===== config.mk =====
export PLATFORM = ihp-sg13g2
export DESIGN_NAME = proc_mem_arbiter
export DESIGN_NICKNAME = d
export VERILOG_FILES = /design/src/rtl/proc_mem_arbiter_pkg.sv /design/src/rtl/proc_mem_arbiter_tag_fifo.sv /design/src/rtl/proc_mem_arbiter.sv
export SDC_FILE = /design/constraint.sdc
export NUM_CORES = 1
export LEC_CHECK = 0
export BUFFER_PORTS_ARGS = -buffer_cell sg13g2_buf_2
export CORE_MARGIN = 22
export CORE_UTILIZATION = 42
export CTS_CLUSTER_DIAMETER = 80
export DETAILED_ROUTE_END_ITERATION = 12
export MAX_ROUTING_LAYER = Metal4
export PLACE_DENSITY = 0.94
export SETUP_SLACK_MARGIN = 0.2
export SYNTH_ARGS = -nofsm -noshare
export SYNTH_HDL_FRONTEND = slang
export SYNTH_SLANG_ARGS = --single-unit

===== constraint.sdc =====
create_clock -name clk -period 1.4 [get_ports clk]
set_input_delay 0.07 -clock clk [delete_from_list [all_inputs] [get_ports clk]]
set_output_delay 0.07 -clock clk [all_outputs]
set_load 0.1 [all_outputs]

===== src/rtl/proc_mem_arbiter_pkg.sv =====
// proc_mem_arbiter_pkg: memory message layouts, port ids and the in-flight tag format.
package proc_mem_arbiter_pkg;

    localparam logic PORT_IMEM = 1'b0;
    localparam logic PORT_DMEM = 1'b1;

    typedef struct packed {
        logic [2:0]  typ;
        logic [7:0]  opaque;
        logic [31:0] addr;
        logic [1:0]  len;
        logic [31:0] data;
    } mem_req_4B_t;

    typedef struct packed {
        logic [2:0]  typ;
        logic [7:0]  opaque;
        logic [1:0]  test;
        logic [1:0]  len;
        logic [31:0] data;
    } mem_resp_4B_t;

    typedef struct packed {
        logic       src;
        logic [7:0] opaque;
    } tag_t;

    localparam int TAG_W = $bits(tag_t);

    // Opaque sent to memory: source port in the top bit, sequence number below.
    function automatic logic [7:0] mk_opaque(logic src, logic [6:0] seq);
        return {src, seq};
    endfunction

endpackage


===== src/rtl/proc_mem_arbiter_tag_fifo.sv =====
// proc_mem_arbiter_tag_fifo: normal-mode (registered, no bypass) circular FIFO of in-flight tags.
module proc_mem_arbiter_tag_fifo #(
    parameter int DEPTH = 4,
    parameter int WIDTH = 9,
    localparam int AW = $clog2(DEPTH),
    localparam int CW = $clog2(DEPTH + 1)
) (
    input  logic             clk,
    input  logic             reset,
    input  logic             enq_val,
    input  logic [WIDTH-1:0] enq_msg,
    input  logic             deq_rdy,
    output logic             deq_val,
    output logic [WIDTH-1:0] deq_msg,
    output logic [CW-1:0]    num_free_entries
);

    logic [WIDTH-1:0] mem [DEPTH];
    logic [AW-1:0]    wr_ptr, rd_ptr;
    logic [CW-1:0]    count;
    logic             do_enq, do_deq;

    assign do_enq           = enq_val && (count != CW'(DEPTH));
    assign do_deq           = deq_rdy && (count != '0);
    assign deq_val          = count != '0;
    assign deq_msg          = mem[rd_ptr];
    assign num_free_entries = CW'(DEPTH) - count;

    always_ff @(posedge clk) begin
        if (reset) begin
            wr_ptr <= '0;
            rd_ptr <= '0;
            count  <= '0;
        end else begin
            if (do_enq) wr_ptr <= wr_ptr + 1'b1;
            if (do_deq) rd_ptr <= rd_ptr + 1'b1;
            count <= count + CW'(do_enq) - CW'(do_deq);
        end
    end

    always_ff @(posedge clk) begin
        if (do_enq) mem[wr_ptr] <= enq_msg;
    end

endmodule


===== src/rtl/proc_mem_arbiter.sv =====
// proc_mem_arbiter: round-robin imem/dmem arbiter onto one memory port with in-order response steering.
module proc_mem_arbiter
    import proc_mem_arbiter_pkg::*;
#(
    parameter int p_max_inflight = 4
) (
    input  logic        clk,
    input  logic        reset,
    input  logic [76:0] req0_msg,
    input  logic        req0_val,
    output logic        req0_rdy,
    input  logic [76:0] req1_msg,
    input  logic        req1_val,
    output logic        req1_rdy,
    output logic [46:0] resp0_msg,
    output logic        resp0_val,
    input  logic        resp0_rdy,
    output logic [46:0] resp1_msg,
    output logic        resp1_val,
    input  logic        resp1_rdy,
    output logic [76:0] memreq_msg,
    output logic        memreq_val,
    input  logic        memreq_rdy,
    input  logic [46:0] memresp_msg,
    input  logic        memresp_val,
    output logic        memresp_rdy,
    output logic        tag_err
);

    localparam int CW = $clog2(p_max_inflight + 1);

    mem_req_4B_t  req_sel, req_out;
    mem_resp_4B_t mresp, resp_out;
    tag_t         tag_in, head;
    logic         grant, prio, full, head_val, fire, pop;
    logic [6:0]   seq;
    logic [CW-1:0] num_free;

    // full comes from registered occupancy so a same-cycle pop never opens a grant.
    assign full       = num_free == '0;
    assign grant      = (req0_val && req1_val) ? prio : req1_val;
    assign memreq_val = !reset && !full && (req0_val || req1_val);
    assign req0_rdy   = !reset && (grant == PORT_IMEM) && memreq_rdy && !full;
    assign req1_rdy   = !reset && (grant == PORT_DMEM) && memreq_rdy && !full;
    assign fire       = memreq_val && memreq_rdy;

    always_comb begin
        req_sel        = grant ? req1_msg : req0_msg;
        req_out        = req_sel;
        req_out.opaque = mk_opaque(grant, seq);
        tag_in         = '{src: grant, opaque: req_sel.opaque};
    end

    assign memreq_msg = req_out;

    always_comb begin
        mresp           = memresp_msg;
        resp_out        = mresp;
        resp_out.opaque = head.opaque;
    end

    assign resp0_msg   = resp_out;
    assign resp1_msg   = resp_out;
    assign resp0_val   = !reset && memresp_val && head_val && (head.src == PORT_IMEM);
    assign resp1_val   = !reset && memresp_val && head_val && (head.src == PORT_DMEM);
    assign memresp_rdy = !reset && head_val && (head.src ? resp1_rdy : resp0_rdy);
    assign pop         = memresp_val && memresp_rdy;

    proc_mem_arbiter_tag_fifo #(
        .DEPTH (p_max_inflight),
        .WIDTH (TAG_W)
    ) tag_fifo (
        .clk              (clk),
        .reset            (reset),
        .enq_val          (fire),
        .enq_msg          (tag_in),
        .deq_rdy          (pop),
        .deq_val          (head_val),
        .deq_msg          (head),
        .num_free_entries (num_free)
    );

    always_ff @(posedge clk) begin
        if (reset) begin
            prio    <= PORT_DMEM;
            seq     <= '0;
            tag_err <= 1'b0;
        end else begin
            if (fire) begin
                prio <= !grant;
                seq  <= seq + 7'd1;
            end
            if (pop && (mresp.opaque[7] != head.src)) tag_err <= 1'b1;
        end
    end

endmodule


==> results of run 1 <==
[cells by family after synthesis]
logic type	count (synthesis)
DFF	54
buffers and inverters	188
AOI/OAI and AO/OA	15
xor gates and xnor gates	12
muxes	120
other	1
and+or+nand+nor	54
[cell usage after synthesis (all sizes together), types with 4 or more instances]
cell type and number:
mux2 111, xor2 8, dfrbpq 54, o21ai 9, nor2 17, xnor2 4, nand2 11, nand3 7
buf 177, a21oi 4, mux4 9, inv 11
[sequential cells by signal, indices dropped and copies added, names as in the netlist, named ones only]
register,flops
seq,7
tag_fifo.count,3
tag_fifo.rd_ptr,2
tag_err,1
prio,1
tag_fifo.mem,36
tag_fifo.wr_ptr,2
[power groups by stage]
| stage | clock network, mW | registers (mW) | logic [mW] |
|---|---|---|---|
| after floorplan | 0 | 2.44 | 2.06 |
| after global placement | 0 | 2.44 | 2.48 |
| after detailed placement | 0 | 2.46 | 2.53 |
| after CTS | 0.629 | 2.43 | 2.67 |
| after global routing | 0.686 | 2.44 | 2.89 |
| final | 0.616 | 2.43 | 2.82 |
[routing by layer]
metal,global-route usage [%],vias up
Metal3,13.8,241
Metal2,31.4,1833
Metal1,-,1770
Metal4,2.01,0
Metal5,-,-
[layout make-up]
cell class	instances	area share [%]
Multi-Input combinational cell	201	26.5
Clock inverter	2	0.0868
Inverter	11	0.477
Clock buffer	14	1.33
Timing Repair Buffer	324	47.3
Tie cell	54	3.13
Sequential cell	54	21.2
[worst register-to-register path: stages, from the launching register on]
cell and delay (ns):
dfrbpq_2 0.21, mux4_1 0.26, buf_2 0.11, mux2_2 0.17, o21ai_1 0.07, buf_2 0.10, a221oi_1 0.13, and2_1 0.13
[what timing repair did]
item,CTS,global route
setup buffers,17,13
resized for setup,107,73
setup endpoints to repair,130,139
endpoints found under the hold margin,0,0
pin swaps,5,13
[worst min-delay path by stage]
stage	slack [ns]	end	startpoint	depth (start not counted)
after floorplan	0.22	tag_err	reset	2
after global placement	0.14	resp0_msg[16]	memresp_msg[16]	0
after detailed placement	0.14	resp0_msg[16]	memresp_msg[16]	0
after CTS	0.07	prio	reset	3
after global routing	0.07	prio	reset	3
final	0.08	prio	reset	3
==> metrics, run 1 <==
Cell Count, Final, Fillers Out=between 600 and 700; Critical path origin=prio; total number of vias=3844; Worst Setup End Kind=primary output; First DRT Iteration DRCs=between 200 and 250; actual slew at the worst max-slew pin=0.239 ns; global-route wire length before repair=36100 microns; die area=0.0308 sq mm; compound-gate portion of the synthesized area=2.02%; DRT Metal2 WL=15200 microns; Min Hold Slack=0.0826 ns; # fillers=between 600 and 700; post-DR wirelength/cell=around 40 microns; Switch Pwr=1.96 mW; cell depth of the worst setup path=6; Synth Warn #=1; crit path launch type=flip-flop; Synth area leader=dfrbpq_1; GRT Residual Overflow=0; Crit Path Max Fanout=8; switching share of total power=between 30% and 40%; Worst-path clk slew=0.05 ns; CP most frequent cell=buf_16; Reg power frac=41.5%; initial core utilization=43.1%; htree depth=3; final wirelength=roughly 27000 microns; area delta synth->final=72.8%; simple-gate share of the synthesized area=between 6 and 7%; Mapped Area=0.00726 sq mm; Detail Route Antenna Nets=0; CTS tree=built; Core Area=0.0168 sq mm; Leak=447 nW; TritonCTS buffer count=9; worst path bufs/invs=4; vias in the first global route=3889; critical path data required time=1.33 ns; Synth cell types=30; synth top area cells=dfrbpq_1, mux2_1, buf_1; PD cells=approximately 470 mW/mm^2; Max Used Layer=Metal4; NumNets Final=864; die extent in y=175 microns; CP endpoint=memreq_msg[20]; Final Util=approximately 74%; Worst EP arrival=1.24 ns; max cap viols=0; internal power=between 3 and 4 mW; clk root buf=buf_4; largest net degree at the start of global routing=9; XOR/XNOR Fraction of Synth Area=2.40%; Row Count=34; Main synth FF type=dfrbpq_1; clock insertion delay at the later pin of the skew report=0.23 ns; #FFs+latches synth=between 50 and 60; placed cells=about 600; total iterations of the first detailed-routing run=4; Syn Inst Count=444; Synth Area per Inst=16.4 sq um; Final setup viols=0; RSZ-0062 raised after global routing=true; Metal4 wire length=2170 microns; Clock Path Buffers=2; Metal3 wire len=9300 microns; DRC=0; register-to-register setup slack=0.11 ns; Finished Cell Area=0.0125 sq mm; Final Max Slew Viols=0; Post-DP Area=0.0112 sq mm; CTS Hold Bufs=0; Logic pwr share=48.0%; most common cell after layout, fill and taps aside=buf_2; pins over their fanout limit=0; outcome=complete, no violations; Worst R2R End=tag_fifo.count[2]; endpoints failing hold=0; main combinational cell family by area after synthesis=multiplexers; clk sinks=54; dpl ws=around 0.13 ns; slew margin rel.=90.5%; Design Power=5.87 mW; I/O Pins=387; Ant. Diodes=0; floorplan die width=175 microns; Slowest-stage cell, CP=mux2_2; CP top delay family=buffers and inverters; Clock Power Share=10.5%; R2R depth=7; fin crit period=about 1.3 ns; setup TNS=0 ns; # Taps=0; critical path, cell by cell=o21ai_1 -> buf_8 -> buf_16 -> buf_16 -> mux2_2 -> buf_16; post-layout worst setup margin=0.0938 ns; mux share of post-synthesis cell area=32.5%; fraction of layout cells with a size suffix above 1=60.2%; maximum VDD drop=5640 uV; Port Buf Inserts=between 200 and 300; worst stage delay on the critical path=0.22 ns; Final Cycle Share=between 90% and 100%; critical path class=reg -> out; commonest non-fill, non-tap cells in the layout=buf_2, buf_16, mux2_2; top cell type's share of synthesized area=36.4%; dpl hpwl=22300 microns; sequential-to-total area share from yosys stat=36.4%; Storage cell area=about 0.0027 sq mm; gpl congestion=between 0.9 and 1; area of the multi-input gates=0.00333 sq mm; clock skew=about 0.0073 ns; GRT Util Overall=15.6%; Via-to-Cell Ratio=5.82; Max Freq=approximately 770 MHz; Hold Path Class=in -> reg; initial antenna violation count=0
Note: power is estimated with default switching activity, not from simulation.
==> run 2, diff against run 1 <==
--- a/config.mk
+++ b/config.mk
@@ -6,13 +6,14 @@
 export NUM_CORES = 1
 export LEC_CHECK = 0
 export BUFFER_PORTS_ARGS = -buffer_cell sg13g2_buf_2
+export CELL_PAD_IN_SITES_DETAIL_PLACEMENT = 1
+export CELL_PAD_IN_SITES_GLOBAL_PLACEMENT = 1
 export CORE_MARGIN = 22
-export CORE_UTILIZATION = 42
+export CORE_UTILIZATION = 29
 export CTS_CLUSTER_DIAMETER = 80
 export DETAILED_ROUTE_END_ITERATION = 12
 export MAX_ROUTING_LAYER = Metal4
-export PLACE_DENSITY = 0.94
-export SETUP_SLACK_MARGIN = 0.2
+export PLACE_DENSITY = 0.92
 export SYNTH_ARGS = -nofsm -noshare
 export SYNTH_HDL_FRONTEND = slang
 export SYNTH_SLANG_ARGS = --single-unit
==> metrics, run 2 <==
synth cell count leaders=buf_1, mux2_1, dfrbpq_1; Stop stage=detailed routing (5_2_route); CTS Hold Bufs=0 (unchanged); Synth Area per Inst=16.4 sq um (unchanged); initial core utilization=29.7% (-13 points); top cell type's share of synthesized area=36.4% (unchanged); Mapped Area=0.00726 sq mm (unchanged); htree depth=3 (unchanged); most common cell in the netlist=buf_1; I/O Pins=387 (unchanged); Row Count=41 (+21%); #FFs+latches synth=54 (unchanged); Main synth FF type=dfrbpq_1; clk root buf=buf_8; placed cells=608 (-0.98%); worst_ep grt=memreq_msg[55]; worst ep type=output port; sequential-to-total area share from yosys stat=36.4% (unchanged); initial antenna violation count=0 (unchanged); Synth Warn #=1 (unchanged); dpl hpwl=19900 microns (-10%); GRT Util Overall=9.70% (-5.9 points); Synth cell types=30 (unchanged); clk sinks=54 (unchanged); Syn Inst Count=444 (unchanged); Post-DP Area=0.0109 sq mm (-2.7%); Clock Path Buffers=2 (unchanged); gpl congestion=0.800 (-12%); first error message=[ERROR DRT-0255] Maze Route cannot find path of net memresp_msg[10] in worker of routeBox ( 151200 0 ) ( 202215 50400 ).; global-route wire length before repair=30900 microns (-14%); largest net degree at the start of global routing=9 (unchanged); Port Buf Inserts=262 (unchanged); floorplan die width=202 microns (+15%); outcome=aborted with a tool error; TritonCTS buffer count=9 (unchanged); GRT Residual Overflow=0 (unchanged); synth top area cells=dfrbpq_1, mux2_1, buf_1; Synth area leader=dfrbpq_1; vias in the first global route=3471 (-11%); die extent in y=202 microns (+15%)
[run 2: cell counts after synthesis]
No cell type changed its count.
[run 2: through the flow]
stage | setup slack, ns | util, %
global route | -0.0100 | 45.5
CTS | -0.00279 | 45.3
detailed placement | 0.113 | 44.4
global placement | 0.116 | 44.4
floorplan | 0.00113 | -
[run 2: cells by family after synthesis]
group                  count (synthesis)  synth area share (%)
buffers and inverters                188                  19.8
AND/OR/NAND/NOR                       54                  6.70
other                                  1                 0.100
multiplexers                         120                  32.5
XOR/XNOR                              12                  2.40
AO/OA/AOI/OAI                         15                  2.02
flip-flops                            54                  36.4
[run 2: routing by layer]
metal and GRT usage (%):
Metal2 15.3, Metal4 0.836, Metal5 -, Metal3 12.3
[run 2: timing repair]
| item | in CTS | in global routing |
|---|---|---|
| setup endpoints to repair | 40 | 38 |
| pin swaps | 0 | 1 |
| setup buffers | 0 | 2 |
| gates resized for setup | 7 | 7 |
| hold endpoints to repair | 0 | 0 |
==> run 3, diff against run 2 <==
==> config.mk (replaced) <==
export PLATFORM = ihp-sg13g2
export DESIGN_NAME = proc_mem_arbiter
export DESIGN_NICKNAME = d
export VERILOG_FILES = /design/src/rtl/proc_mem_arbiter_pkg.sv /design/src/rtl/proc_mem_arbiter_tag_fifo.sv /design/src/rtl/proc_mem_arbiter.sv
export SDC_FILE = /design/constraint.sdc
export NUM_CORES = 1
export LEC_CHECK = 0
export BUFFER_PORTS_ARGS = -buffer_cell sg13g2_buf_2
export CORE_MARGIN = 22
export CORE_UTILIZATION = 39
export DETAILED_ROUTE_END_ITERATION = 12
export PLACE_DENSITY_LB_ADDON = 0.15
export SYNTH_ARGS = -nofsm -noshare
export SYNTH_HDL_FRONTEND = slang
export SYNTH_SLANG_ARGS = --single-unit
==> metrics, run 3 (synthesized netlist as in run 1, its figures left out) <==
outcome=complete, no violations; Metal4 wire length=between 600 and 700 microns; NumNets Final=around 850; dpl ws=0.0405 ns (-0.0722 ns); WHS Path Cells=4; Leak=about 550 nW; Final Max Slew Viols=0; Min Hold Slack=0.104 ns; TritonCTS buffer count=9 (unchanged); total number of vias=3383; R2R depth=6; Crit Path Max Fanout=8; Top reg by flops=tag_fifo.mem; clock skew=~0.0025 ns; maximum VDD drop=2820 uV; clock insertion delay at the later pin of the skew report=roughly 0.23 ns; Max Freq=746 MHz; crit path launch type=flip-flop; Final setup viols=0; initial antenna violation count=0 (unchanged); post-layout worst setup margin=0.0597 ns; grt peak-use layer=Metal2; die extent in y=180 microns (-11%); actual slew at the worst max-slew pin=about 0.27 ns; global-route wire length before repair=33300 microns (+8.0%); Core Area=0.0180 sq mm; I/O Pins=387 (unchanged); Metal3 track demand over resource=14.6% (+2.3 points); initial core utilization=40.3% (+11 points); CTS tree=built; GRT Residual Overflow=0 (unchanged); register-to-register setup slack=around 0.10 ns; Ant. Diodes=0; largest net degree at the start of global routing=9 (unchanged); Hold Path Class=in -> reg; GR Util Metal2=23.5% (+8.3 points); DRC=0; gpl congestion=0.616 (-23%); Detail Route Antenna Nets=0; critical path data required time=1.33 ns; Row Count=35 (-15%); critical path class=reg -> out; pins over their fanout limit=0; most common cell after layout, fill and taps aside=buf_2; Port Buf Inserts=262 (unchanged); PD cells=between 400 and 500 mW/mm^2; Endpoint, Worst Hold=tag_err; dpl hpwl=21700 microns (+8.5%); First DRT Iteration DRCs=113; Worst EP arrival=1.27 ns; RSZ-0062 raised after global routing=true; commonest non-fill, non-tap cells in the layout=buf_2, mux2_1, buf_16; post-DR wirelength/cell=approximately 38 microns; max FFs per register=36; endpoints failing hold=0; clk root buf=buf_4; die area=0.0326 sq mm; max cap viols=0; Worst Setup End Kind=primary output; Metal3 wire len=10100 microns; vias in the first global route=3712 (+6.9%); Hold Crit Start=memresp_msg[43]; floorplan die width=180 microns (-11%); DRT Metal2 WL=13100 microns; GRT Util Overall=9.63% (-0.066 points); final wirelength=24200 microns; Critical path origin=prio; slew margin rel.=89.2%; clk sinks=54 (unchanged); Via-to-Cell Ratio=between 5 and 6; Largest regs=tag_fifo.mem: 36 flops, seq: 7 flops, tag_fifo.count: 3 flops; # Taps=0; # fillers=857; Clock Path Buffers=2 (unchanged); Worst R2R End=tag_fifo.count[1]; fin crit period=1.34 ns; area delta synth->final=58.0%; htree depth=3 (unchanged); GR Util Metal4=0.904% (+0.068 points); total iterations of the first detailed-routing run=4; Worst-path clk slew=~0.050 ns; Final Cycle Share=between 90% and 100%; fraction of layout cells with a size suffix above 1=between 50% and 60%
[run 3: layer usage]
metal,share of wire (%),vias up
Metal1,-,1734
Metal2,54,1573
Metal3,42,62
Metal4,2.7,14
Metal5,1.6,-
[run 3: per-stage QoR]
step | TNS, ns | std cells | cell area (sq um) | power, mW | util [%]
after floorplan | 0 | 497 | 7640 | 4.45 | -
after global placement | 0 | 618 | 11000 | 4.88 | 60.8
after detailed placement | 0 | 618 | 11000 | 4.91 | 60.8
after CTS | -0.154 | 631 | 11200 | 5.49 | 62.2
after global routing | -0.327 | 640 | 11500 | 5.68 | 63.6
final | 0 | 640 | 11500 | 5.51 | 63.6
[run 3: layout make-up]
cell class / instances / area, sq um / area share [%]
timing repair buffer: 309 / 5010 / 43.7
multi-input combinational: 201 / 3220 / 28.1
sequential: 54 / 2650 / 23.1
tie: 54 / 392 / 3.42
clock buffer: 9 / 131 / 1.14
inverter: 11 / 59.9 / 0.522
clock inverter: 2 / 10.9 / 0.0949
[run 3: repair_timing]
item                                   4_1_cts  5_1_grt
hold buffers                                 0        0
resized for setup                           27       37
pin swaps                                    1        2
endpoints found under the hold margin        0        0
setup endpoints to repair                   66      101
setup buffers                                2        9
[run 3: how the worst max path moves through the flow]
stage                      to
4_1_cts        memreq_msg[60]
3_3_place_gp           seq[6]
2_1_floorplan            prio
6_report       memreq_msg[52]
5_1_grt        memreq_msg[52]
3_5_place_dp           seq[6]
[run 3: power breakdown]
part / internal [mW] / switching [mW]
combinational: 1.05 / 1.47
clock: 0.242 / 0.322
sequential: 2.35 / 0.0700
total: 3.64 / 1.86
[run 3: worst max-delay path, stage by stage (launching register included)]
cell	delay, ns
dfrbpq_1	0.19
o21ai_1	0.15
buf_4	0.18
buf_8	0.09
buf_16	0.07
buf_16	0.07
mux2_2	0.20
buf_16	0.10
==> run 4, diff against run 3 <==
--- a/config.mk
+++ b/config.mk
@@ -12,4 +12,5 @@
 export PLACE_DENSITY_LB_ADDON = 0.15
 export SYNTH_ARGS = -nofsm -noshare
 export SYNTH_HDL_FRONTEND = slang
+export SYNTH_HIERARCHICAL = 1
 export SYNTH_SLANG_ARGS = --single-unit
==> metrics, run 4 <==
outcome=complete, no violations; Core Area=0.0197 sq mm (+9.1%); Port Buf Inserts=262 (unchanged); sequential-to-total area share from yosys stat=34.1% (-2.4 points); NumNets Final=862 (+1.5%); CP top delay family=multiplexers; Syn Inst Count=464 (+4.5%); PD cells=501 mW/mm^2 (+4.3%); clock insertion delay at the later pin of the skew report=0.18 ns (-0.05 ns); endpoints failing hold=0 (unchanged); Final setup viols=0 (unchanged); total iterations of the first detailed-routing run=4 (unchanged); R2R depth=8 (+2); crit path launch type=flip-flop; die area=0.0343 sq mm (+5.2%); Synth area leader=dfrbpq_1; GR Util Metal4=0.0133% (-0.89 points); clk sinks=54 (unchanged); DRC=0 (unchanged); critical path class=reg -> reg; Design Power=5.71 mW (+3.6%); Synth Warn #=4 (+3); Hold Crit Start=reset; fin crit period=1.37 ns (+0.0305 ns); final wirelength=22900 microns (-5.5%); area delta synth->final=46.7%; clk root buf=buf_8; Final Max Slew Viols=0 (unchanged); fraction of layout cells with a size suffix above 1=48.6% (-2.5 points); vias in the first global route=3644 (-1.8%); Max Freq=729 MHz (-2.2%); Worst EP arrival=1.42 ns (+0.15 ns); Endpoint, Worst Hold=tag_fifo/wr_ptr[0]; pins over their fanout limit=0 (unchanged); global-route wire length before repair=30700 microns (-8.0%); First DRT Iteration DRCs=141 (+25%); actual slew at the worst max-slew pin=0.278 ns (+0.00680 ns); Mapped Area=0.00776 sq mm (+6.9%); Ant. Diodes=0 (unchanged); max cap viols=0 (unchanged); WHS Path Cells=2 (-2); Slowest-stage cell, CP=mux4_1; CP most frequent cell=nor2b_2; Hold Path Class=in -> reg; grt peak-use layer=Metal2; post-DR wirelength/cell=34.8 microns (-8.1%); dpl hpwl=20300 microns (-6.3%); # Taps=0 (unchanged); slew margin rel.=88.9% (-0.27 points); #FFs+latches synth=54 (unchanged); RSZ-0062 raised after global routing=true; Crit Path Max Fanout=6 (-2); initial antenna violation count=0 (unchanged); Post-DP Area=0.0110 sq mm (about the same); TritonCTS buffer count=9 (unchanged); Metal3 track demand over resource=15.8% (+1.2 points); top cell type's share of synthesized area=34.1% (-2.4 points); max FFs per register=36 (unchanged); GRT Residual Overflow=0 (unchanged); Synth Area per Inst=16.7 sq um (+2.3%); Via-to-Cell Ratio=5.08 (-3.9%); Row Count=37 (+5.7%); register-to-register setup slack=0.03 ns (-0.07 ns); Worst Setup End Kind=flip-flop; Top reg by flops=tag_fifo/mem; GRT Util Overall=8.47% (-1.2 points); Worst-path clk slew=0.03 ns (-0.02 ns); I/O Pins=387 (unchanged); maximum VDD drop=6370 uV (+130%); Synth cell types=37 (+23%); Worst R2R End=tag_fifo/count[1]; clock skew=0.00426 ns (+0.00178 ns); gpl congestion=0.680 (+10%); largest net degree at the start of global routing=9 (unchanged); GR Util Metal2=18.2% (-5.3 points); Finished Cell Area=0.0114 sq mm (-0.66%); worst path bufs/invs=1 (-4); Leak=641 nW (+17%); Clock Path Buffers=2 (unchanged); synth cell count leaders=buf_1, mux2_1, dfrbpq_1; CTS Hold Bufs=0 (unchanged); htree depth=3 (unchanged); critical path, cell by cell=mux4_1 -> mux2_1 -> nor2b_2 -> buf_1 -> nor2b_2 -> a22oi_1 -> mux2_2 -> nor2b_1; critical path data required time=1.45 ns (+0.12 ns); initial core utilization=39.5% (-0.78 points); synth top area cells=dfrbpq_1, mux2_1, buf_1; die extent in y=185 microns (+2.6%); most common cell in the netlist=buf_1; Largest regs=tag_fifo/mem: 36 flops, seq: 7 flops, tag_fifo/count: 3 flops; Final Cycle Share=97.9% (+2.2 points); floorplan die width=185 microns (+2.6%); commonest non-fill, non-tap cells in the layout=buf_2, mux2_1, tiehi; total number of vias=3343 (-1.2%); Main synth FF type=dfrbpq_1; CTS tree=built; worst stage delay on the critical path=0.25 ns (+0.05 ns); Detail Route Antenna Nets=0 (unchanged); most common cell after layout, fill and taps aside=buf_2
==> run 4: changes by cell type in the layout (fill, tap and decap cells not counted), sizes merged, moves of 4 or more <==
cell   before  now
nand3       7    3
inv        13    8
nor4        0    4
nor3        3    9
nor2b       2   13
mux2      111  121
==> run 4: area by class of cell <==
cell class	instances	area, sq um
tie	54	392
fill	1007	8280
multi-input combinational	224	3510
clock inverter	2	10.9
sequential	54	2650
clock buffer	14	249
inverter	6	47.2
timing repair buffer	304	4530
==> run 4: kinds of logic after synthesis <==
kind of cell / after synthesis / synth area share, %
buffers and inverters: 184 / 21.0
multiplexers: 130 / 32.9
AND/OR/NAND/NOR: 70 / 8.32
flip-flops: 54 / 34.1
AO/OA/AOI/OAI: 17 / 2.20
XOR/XNOR: 7 / 1.31
other: 2 / 0.187
==> run 4: power by group <==
part           switching (mW)  internal [mW]
registers              0.0708           2.37
clock network           0.374          0.518
logic                    1.43          0.947
==> run 4: how the worst max path moves through the flow <==
stage	endpoint	cells past startpoint	from	slack, ns
5_1_grt	tag_fifo/mem[1][1]	9	tag_fifo/count[0]	-0.02
3_3_place_gp	tag_fifo/count[0]	8	flip-flop	0.04
3_5_place_dp	tag_fifo/count[1]	7	flip-flop	-0.03
6_report	tag_fifo/count[1]	8	flip-flop	0.03
4_1_cts	tag_fifo/count[1]	7	flip-flop	0.02
2_1_floorplan	req0_rdy	7	tag_fifo/count[1]	-0.34
==> run 4: worst reg2reg max path: stages, from the launching register on <==
cell      delay (ns)
dfrbpq_2        0.20
mux4_1          0.25
mux2_1          0.17
nor2b_2         0.16
buf_1           0.11
nor2b_2         0.05
a22oi_1         0.10
mux2_2          0.12
nor2b_1         0.08
==> run 4: routing by layer <==
metal   routed length (microns)  part of all wire [%]  vias up
Metal2                    10100                    44     1517
Metal3                    12600                    55       23
Metal5                        0                     0        -
Metal4                      167                  0.73        0
Metal1                        -                     -     1803
==> run 4: stage by stage <==
step	setup TNS, ns	cells	utilization [%]	setup slack [ns]	hold slack (ns)
after floorplan	-2.74	516	-	-0.341	0.123
after global placement	0	637	55.8	0.0413	0.141
after detailed placement	-0.0624	637	55.8	-0.0333	0.141
after CTS	0	653	57.4	0.0242	0.0718
after global routing	-0.0317	658	57.9	-0.0200	0.0781
final	0	658	57.9	0.0292	0.0837
==> run 4: repair_timing <==
action / CTS / global route
resized for setup: 11 / 17
setup buffers: 0 / 5
setup endpoints to repair: 15 / 34
pin swaps: 0 / 4
